--- src/rtl/timecode_sequencer.sv ---
// Timecode sequencer: keeps an hours:minutes:seconds:frames time value,
// captures its 80-bit LTC word from an external encoder and sends it
// LSB first as a biphase-mark serial stream, advancing the time after
// each transmitted frame.
module timecode_sequencer #(
    parameter int FPS = 25
) (
    input  logic        clk,
    input  logic        rst_n,
    input  logic        run,
    input  logic        half_tick,
    input  logic        preset_valid,
    output logic        preset_ready,
    input  logic [3:0]  preset_hours,
    input  logic [6:0]  preset_minutes,
    input  logic [6:0]  preset_seconds,
    input  logic [23:0] preset_frames,
    output logic [3:0]  enc_hours,
    output logic [6:0]  enc_minutes,
    output logic [6:0]  enc_seconds,
    output logic [23:0] enc_frames,
    input  logic [79:0] enc_timecode,
    output logic        ltc_out,
    output logic        busy,
    output logic        frame_done
);

    typedef enum logic [1:0] {
        IDLE,
        LOAD,
        SHIFT
    } state_e;

    localparam logic [23:0] FRAME_LIMIT = 24'(FPS);
    localparam logic [23:0] FRAME_LAST  = 24'(FPS - 1);

    state_e      state_q, state_d;
    logic [79:0] shift_q;
    logic [6:0]  bit_idx_q;
    logic        half_sel_q;
    logic        ltc_q;
    logic        frame_done_q;
    logic [3:0]  hours_q;
    logic [6:0]  minutes_q;
    logic [6:0]  seconds_q;
    logic [23:0] frames_q;

    logic presetXfer;
    logic frameEnd;

    assign presetXfer = preset_valid && (state_q == IDLE);
    assign frameEnd   = (state_q == SHIFT) && half_tick && half_sel_q
                        && (bit_idx_q == 7'd79);

    // State register.
    always_ff @(posedge clk or negedge rst_n) begin
        if (!rst_n) begin
            state_q <= IDLE;
        end else begin
            state_q <= state_d;
        end
    end

    // Next-state logic; a preset in IDLE wins over run for that cycle.
    always_comb begin
        state_d = state_q;
        case (state_q)
            IDLE:    if (!presetXfer && run) state_d = LOAD;
            LOAD:    state_d = SHIFT;
            SHIFT:   if (frameEnd) state_d = run ? LOAD : IDLE;
            default: state_d = IDLE;
        endcase
    end

    // State-decoded handshake and status outputs.
    always_comb begin
        preset_ready = (state_q == IDLE);
        busy         = (state_q == LOAD) || (state_q == SHIFT);
    end

    // Serialiser: capture in LOAD, biphase-mark toggling on half ticks in SHIFT.
    always_ff @(posedge clk or negedge rst_n) begin
        if (!rst_n) begin
            shift_q      <= '0;
            bit_idx_q    <= '0;
            half_sel_q   <= 1'b0;
            ltc_q        <= 1'b0;
            frame_done_q <= 1'b0;
        end else begin
            frame_done_q <= frameEnd;
            if (state_q == LOAD) begin
                shift_q    <= enc_timecode;
                bit_idx_q  <= '0;
                half_sel_q <= 1'b0;
            end else if (state_q == SHIFT && half_tick) begin
                if (!half_sel_q) begin
                    ltc_q      <= ~ltc_q;
                    half_sel_q <= 1'b1;
                end else begin
                    if (shift_q[0]) begin
                        ltc_q <= ~ltc_q;
                    end
                    half_sel_q <= 1'b0;
                    shift_q    <= {1'b0, shift_q[79:1]};
                    bit_idx_q  <= bit_idx_q + 7'd1;
                end
            end
        end
    end

    // Time registers: clamped preset load in IDLE, carry-chain increment at frame end.
    always_ff @(posedge clk or negedge rst_n) begin
        if (!rst_n) begin
            hours_q   <= '0;
            minutes_q <= '0;
            seconds_q <= '0;
            frames_q  <= '0;
        end else if (presetXfer) begin
            hours_q   <= preset_hours;
            minutes_q <= (preset_minutes > 7'd59) ? 7'd0 : preset_minutes;
            seconds_q <= (preset_seconds > 7'd59) ? 7'd0 : preset_seconds;
            frames_q  <= (preset_frames >= FRAME_LIMIT) ? 24'd0 : preset_frames;
        end else if (frameEnd) begin
            if (frames_q == FRAME_LAST) begin
                frames_q <= '0;
                if (seconds_q == 7'd59) begin
                    seconds_q <= '0;
                    if (minutes_q == 7'd59) begin
                        minutes_q <= '0;
                        hours_q   <= hours_q + 4'd1;
                    end else begin
                        minutes_q <= minutes_q + 7'd1;
                    end
                end else begin
                    seconds_q <= seconds_q + 7'd1;
                end
            end else begin
                frames_q <= frames_q + 24'd1;
            end
        end
    end

    assign enc_hours   = hours_q;
    assign enc_minutes = minutes_q;
    assign enc_seconds = seconds_q;
    assign enc_frames  = frames_q;
    assign ltc_out     = ltc_q;
    assign frame_done  = frame_done_q;

endmodule

--- config.mk ---
export PLATFORM = ihp-sg13g2
export DESIGN_NAME = timecode_sequencer
export DESIGN_NICKNAME = d
export VERILOG_FILES = /design/src/rtl/timecode_sequencer.sv
export SDC_FILE = /design/constraint.sdc
export NUM_CORES = 1
export LEC_CHECK = 0
export BUFFER_PORTS_ARGS = -buffer_cell sg13g2_buf_4
export CAP_MARGIN = 20
export CORE_MARGIN = 20
export CORE_UTILIZATION = 35
export DETAILED_ROUTE_END_ITERATION = 6
export SLEW_MARGIN = 30
export SYNTH_ARGS = -nofsm -noshare
export SYNTH_HDL_FRONTEND = slang
export SYNTH_SLANG_ARGS = --single-unit
--- constraint.sdc ---
create_clock -name clk -period 1.95 [get_ports clk]
set_clock_uncertainty 0.2 [all_clocks]
set_input_delay 0.39 -clock clk [delete_from_list [all_inputs] [get_ports clk]]
set_output_delay 0.39 -clock clk [all_outputs]
set_load 0.05 [all_outputs]
==> results by group, run 1 <==
Run status
  • Status: finished with violations
  • Violated checks: fanout limit

Global route
  • First-pass GRT wire length: 45.5 mm
  • Total track usage: 0.0752
  • Via count of the first global-routing pass: ~6900
  • Pin count of the biggest net entering global routing: 17
  • Initial antenna violation count: 0
  • Gr ovfl total: 0

Clocking
  • Number of buffers created by CTS: 49
  • Clock Sink Count: approximately 130
  • CTS tree: done
  • Number of gates resized after CTS: 0
  • Number of buffers on the longest clock path: 3
  • Number of H-tree branching levels: 5
  • Cell at the root of the clock tree: buf_8
  • Clock input transition at the sequential cells of the worst setup and hold paths: around 20 ps
  • Later-pin clock latency in the skew report: about 370 ps

Worst setup path
  • Critical path's top delay family: simple AND/OR/NAND/NOR gates
  • Crit path arrival time: between 1500 and 2000 ps
  • Critical Path End Type: flip-flop
  • Worst path most repeated cell: and4_1
  • Delay of the slowest cell on the worst path: between 300 and 400 ps
  • Top fanout value on the critical path: 8
  • Series of cell instances along the critical path: nor4_1 > and4_1 > and4_1 > buf_1 > nand2_2 > o21ai_1 > a22oi_1
  • Worst path bufs/invs: 1
  • Flop2flop setup slack: around 110 ps
  • Startpoint type of the worst setup path: flip-flop
  • CP max-delay cell: and4_1
  • Category of the most critical setup path: reg -> reg
  • Worst EP required: roughly 2000 ps

Die
  • Area of the die: roughly 0.052 mm^2
  • Horiz. Die Dim: around 230 um
  • Initial standard-cell utilization of the core: 0.358
  • Die extent in y: approximately 230 um
  • IO Count: 173
  • Area of the core: approximately 0.035 mm^2
  • # Taps: 0
  • Std cell rows: 49

STA
  • Final critical-path share of the clock period: 0.942
  • Max-slew violation total from the final report: 0
  • Final setup violating endpoints: 0
  • Least-Margin Pin Slew: roughly 330 ps
  • Relative max-transition margin: 0.870
  • Sum Neg Setup Slack: 0 ps
  • Min cycle time layout: about 1800 ps
  • Pins over their fanout limit: 1
  • Achievable clock frequency: 0.544 GHz
  • Unrepaired setup endpoints after global routing: false
  • Final count of hold timing violations: 0

Placement
  • Number of placed cells counting well taps: between 1000 and 1500
  • Quantity of I/O buffers inserted on ports: about 170
  • Placer congestion estimate: roughly 0.52
  • Total half-perimeter wirelength after legalization and detailed placement: between 20 and 25 mm

Route
  • Number of nets still failing antenna checks after routing: 0
  • Uppermost routed layer: Metal4
  • Routed wire length on Metal3: 12.0 mm
  • Iteration count of the initial detailed-routing pass: 4
  • Routed wirelength normalized by instance count: approximately 25 um
  • Total length of routed Metal4 wires: slightly below 700 um
  • Vias per inst: approximately 5.6
  • Drt initial violations: around 320
  • Count of vias placed by the detailed router: approximately 6600
  • Remaining DRCs: 0
  • Wire length on Metal2: roughly 16 mm
  • Total wire length after detailed routing: around 29 mm

Cells and area
  • Nets@finish: 1290
  • Fraction of final layout cells with drive strength greater than 1: 0.210
  • Final standard cell utilization of the core: 0.531
  • Number of antenna diodes: 0
  • Area delta synth->final: 48.3%
  • Most common library cell in the layout ignoring fill and taps: buf_4
  • Top library cells by usage in the layout, fill and taps aside: buf_4 (172), dfrbpq_1 (134), nand2_1 (112)
  • Non-filler cells in the finished layout: about 1200

Synthesis
  • Synthesized area: around 0.012 mm^2
  • Distinct cells, synth: 33
  • Sequential cell area fraction in the yosys report: 0.527
  • Flops & latches, synth: roughly 130
  • Synthesized Nets: roughly 920
  • Post-Synthesis Mean Instance Area: roughly 16 um^2
  • Gate count of the mapped netlist: between 700 and 800
  • Number of synthesis warnings: 1

Power
  • Power per unit of standard cell area: between 600 and 700 mW/mm^2
  • Final total power: 0.0113 W
  • Worst IR Drop VDD: 0.0117 V
  • Static Leak: ~1200 nW

Run
  • Count of max-cap constraint violations: 0

Hold path
  • Hold/Removal Path Class: in -> reg
==> metrics by stage <==
stage / instance area [um^2] / hold WS [ps] / setup slack (ps)
4_1_cts: 18500 / 1.14 / 41.5
3_3_place_gp: 15400 / 74.1 / 104
3_5_place_dp: 15400 / 77.4 / 73.3
5_1_grt: 18500 / 0.459 / 1.10
2_1_floorplan: 12500 / 72.9 / 215
6_report: 18500 / 28.6 / 113
==> cell type report <==
cell class	count	area, um^2
Clock buffer	49	1500
Clock inverter	6	32.7
Fill cell	1899	16400
Inverter	24	136
Multi-Input combinational cell	582	5390
Sequential cell	134	6560
Timing Repair Buffer	372	4870
==> where the power goes <==
part,internal [W],total (W),switching [W]
clock,0.00244,0.00344,0.00100
sequential,0.00500,0.00537,0.000378
combinational,0.00118,0.00248,0.00131
total,0.00861,0.0113,0.00269
==> final timing paths <==
path                       depth (start not counted)        endpoint              from
min                                                3   enc_frames[3]  preset_frames[3]
max in group asynchronous                          3    bit_idx_q[3]             rst_n
max reg2reg                                        7  enc_seconds[1]    enc_frames[17]
max                                                7  enc_seconds[1]    enc_frames[17]
min reg2reg                                        1         ltc_out           ltc_out
min in group asynchronous                          1  enc_frames[15]             rst_n
==> cell usage after synthesis <==
library cell / number / area, um^2
nor4_2: 1 / 21.8
buf_2: 4 / 36.3
nand4_1: 15 / 163
a22oi_1: 9 / 97.6
nand3b_1: 2 / 25.4
o21ai_1: 97 / 880
or2_1: 4 / 36.3
nor3_1: 13 / 118
nand3_1: 22 / 200
nor4_1: 15 / 163
buf_8: 1 / 23.6
inv_1: 23 / 125
nor3_2: 2 / 32.7
nand2b_1: 7 / 63.5
dfrbpq_1: 134 / 6560
xor2_1: 10 / 145
a21o_1: 6 / 76.2
nor2_1: 48 / 348
a21oi_1: 94 / 853
xnor2_1: 25 / 363
or3_1: 1 / 12.7
and2_1: 4 / 36.3
mux2_1: 1 / 18.1
and4_1: 7 / 102
inv_4: 1 / 10.9
and3_1: 1 / 12.7
nor2b_1: 80 / 726
nand2_2: 2 / 21.8
nand2b_2: 1 / 14.5
a221oi_1: 1 / 14.5
buf_1: 44 / 319
nand2_1: 112 / 813
or4_1: 2 / 29.0
==> cell families (layout without fill, tap and decap cells) <==
group | count (synthesis) | in the layout | share of synthesized area
muxes | 1 | 1 | 0.00146
xor gates and xnor gates | 35 | 35 | 0.0408
AOI/OAI and AO/OA | 207 | 207 | 0.154
and+or+nand+nor | 339 | 339 | 0.236
DFF | 134 | 134 | 0.527
buffers and inverters | 73 | 451 | 0.0413
==> timing repair <==
action,CTS,global route
hold buffers,93,0
endpoints found under the hold margin,93,0
setup buffers,0,3
setup endpoints to repair,0,4
==> registers in the layout, summed over array words and instances, names as in the netlist <==
name         flops
ltc_out          1
shift_q         80
half_sel_q       1
enc_hours        4
enc_frames      24
bit_idx_q        7
state_q          2
enc_seconds      7
enc_minutes      7
frame_done       1
==> tightest hold or removal path, delay by kind of cell <==
family | cells | cell delay (ps)
buffers and inverters | 1 | 60
AO/OA/AOI/OAI | 2 | 100
==> metal layers <==
metal,vias to the layer above,GRT usage
Metal5,-,0
Metal2,2910,0.196
Metal3,101,0.113
Metal4,0,0.00169
Metal1,3553,-
(Power assumes the default switching activity.)
==> run 2, diff against run 1 <==
--- a/config.mk
+++ b/config.mk
@@ -8,8 +8,9 @@
 export BUFFER_PORTS_ARGS = -buffer_cell sg13g2_buf_4
 export CAP_MARGIN = 20
 export CORE_MARGIN = 20
-export CORE_UTILIZATION = 35
+export CORE_UTILIZATION = 50
 export DETAILED_ROUTE_END_ITERATION = 6
+export PLACE_DENSITY = 0.76
 export SLEW_MARGIN = 30
 export SYNTH_ARGS = -nofsm -noshare
 export SYNTH_HDL_FRONTEND = slang
==> run 2 against run 1 <==
Effect of this change: the flow still finishes with violations (fanout limit); total power increased by 0.21%; combinational power increased by 2%; hold slack got worse by 22 ps; clock power about the same; critical path depth decreased by 1; clock-buffer cell count unchanged; flip-flop and latch count unchanged; core utilization increased by 22 points; setup slack improved by 11 ps.
==> results by group, run 2 (synthesis results as in run 1) <==
Run status
  • Status: finished with violations
  • Violated checks: fanout limit

Cells and area
  • Area delta synth->final: 47.8%
  • Most common library cell in the layout ignoring fill and taps: buf_4
  • # fillers: 1024 (-46%)
  • Largest register FFs: 80 (unchanged)
  • Fraction of final layout cells with drive strength greater than 1: 0.218 (+0.00798)
  • Non-filler cells in the finished layout: 1161 (-0.51%)
  • Top library cells by usage in the layout, fill and taps aside: buf_4 (175), dfrbpq_1 (134), nand2_1 (112)
  • Largest Register: shift_q
  • Nets@finish: 1284 (-0.47%)
  • Number of antenna diodes: 0 (unchanged)

Route
  • Count of vias placed by the detailed router: 6665 (+1.5%)
  • Vias per inst: 5.74 (+2.1%)
  • Remaining DRCs: 0 (unchanged)
  • Number of nets still failing antenna checks after routing: 0 (unchanged)
  • Iteration count of the initial detailed-routing pass: 4 (unchanged)
  • Drt initial violations: 458 (+44%)
  • Routed wirelength normalized by instance count: 25.0 um (+0.39%)
  • Total wire length after detailed routing: 29.0 mm (-0.12%)

Die
  • Std cell rows: 41 (-16%)
  • Die extent in y: 198 um (-13%)
  • Horiz. Die Dim: 198 um (-13%)
  • Area of the die: 0.0392 mm^2 (-25%)
  • Area of the core: 0.0244 mm^2 (-30%)
  • # Taps: 0 (unchanged)
  • Initial standard-cell utilization of the core: 0.511 (+0.153)
  • IO Count: 173 (unchanged)

STA
  • Relative max-transition margin: 0.790 (-0.0803)
  • Pins over their fanout limit: 1 (unchanged)
  • Max-slew violation total from the final report: 0 (unchanged)
  • Sum Neg Setup Slack: 0 ps (unchanged)
  • Final count of hold timing violations: 0 (unchanged)
  • Achievable clock frequency: 0.548 GHz (+0.61%)
  • Unrepaired setup endpoints after global routing: false
  • Final setup violating endpoints: 0 (unchanged)
  • Min cycle time layout: 1830 ps (-11.1 ps)
  • Least-Margin Pin Slew: 527 ps (+201 ps)
  • Final critical-path share of the clock period: 0.936 (-0.00568)

Power
  • Worst IR Drop VDD: 0.0196 V (+67%)
  • Power per unit of standard cell area: 614 mW/mm^2 (+0.55%)
  • Static Leak: 547 nW (-54%)

Clocking
  • CTS tree: done
  • Clock Sink Count: 134 (unchanged)
  • Clock input transition at the sequential cells of the worst setup and hold paths: 20 ps (about the same)
  • Number of buffers created by CTS: 49 (unchanged)
  • Cell at the root of the clock tree: buf_8
  • Number of buffers on the longest clock path: 3 (unchanged)
  • Later-pin clock latency in the skew report: 370 ps (about the same)
  • Number of gates resized after CTS: 0 (unchanged)
  • Number of H-tree branching levels: 5 (unchanged)

Global route
  • Gr ovfl total: 0 (unchanged)
  • First-pass GRT wire length: 45.2 mm (-0.65%)
  • Global-route Metal4 utilization: 0.00250 (+0.000815)
  • Via count of the first global-routing pass: 6767 (-1.6%)
  • Busiest layer in global routing: Metal2
  • Initial antenna violation count: 0 (unchanged)
  • Global-route Metal2 utilization: 0.274 (+0.0783)
  • Pin count of the biggest net entering global routing: 17 (unchanged)
  • GR Util Metal3: 0.135 (+0.0226)
  • Total track usage: 0.0989 (+0.0236)

Worst setup path
  • Worst EP required: 1990 ps (about the same)
  • Category of the most critical setup path: reg -> reg
  • Startpoint type of the worst setup path: flip-flop
  • Top fanout value on the critical path: 7 (-1)
  • Critical Path End Type: flip-flop
  • Crit path arrival time: 1870 ps (about the same)

Placement
  • Total half-perimeter wirelength after legalization and detailed placement: 20.8 mm (-6.0%)
  • Placer congestion estimate: 0.527 (+0.84%)
  • Number of placed cells counting well taps: 1019 (+0.30%)
  • Quantity of I/O buffers inserted on ports: 172 (unchanged)

Run
  • Count of max-cap constraint violations: 0 (unchanged)

Hold path
  • Hold/Removal Path Class: in -> reg
[run 2: area by class of cell]
cell class	instances	area, um^2	area share
flip-flops and latches	134	6560	0.356
multi-input cells	582	5390	0.292
repair buffers	366	4800	0.261
clock buffers	49	1500	0.0816
inverters	24	136	0.00738
clock inverters	6	32.7	0.00177
[run 2: path summary, 6_finish.rpt]
| path | startpoint | to | slack [ps] | depth (start not counted) |
|---|---|---|---|---|
| max | enc_frames[17] | enc_minutes[4] | 120 | 6 |
| min | preset_seconds[5] | enc_seconds[5] | 7 | 3 |
| max reg2reg | enc_frames[17] | enc_minutes[4] | 120 | 6 |
| min reg2reg | ltc_out | ltc_out | 100 | 1 |
| max in group asynchronous | rst_n | enc_frames[1] | 1050 | 3 |
| min in group asynchronous | rst_n | shift_q[60] | 50 | 1 |
[run 2: power breakdown]
group          internal (W)  switching (W)
clock network       0.00244        0.00100
logic               0.00118        0.00133
registers           0.00500       0.000374
[run 2: per-layer routing]
metal / wire, um / part of all wire
Metal5: 37 / 0.0013
Metal4: 1160 / 0.040
Metal3: 11000 / 0.38
Metal2: 16800 / 0.58
[run 2: through the flow]
stage / hold slack, ps / util / instance area [um^2] / power [W] / setup WS, ps
finish: 7.00 / 0.755 / 18400 / 0.0113 / 124
global route: 5.16 / 0.755 / 18400 / 0.0118 / 5.34
detailed placement: 92.6 / 0.634 / 15500 / 0.00776 / 2.62
CTS: 2.99 / 0.754 / 18400 / 0.0113 / 101
global placement: 75.4 / 0.634 / 15500 / 0.00770 / 34.8
floorplan: 72.9 / - / 12500 / 0.00687 / 215
[run 2: worst max-delay path: stages, from the launching register on]
cell      delay, ps
dfrbpq_1        210
nor4_1          210
and4_1          220
and4_1          280
nand4_1         270
o21ai_1         140
and4_1          170
[run 2: what timing repair did]
action / in CTS / in global routing
setup buffers: 0 / 1
hold buffers: 85 / 1
endpoints found under the hold margin: 85 / 1
setup endpoints to repair: 0 / 9
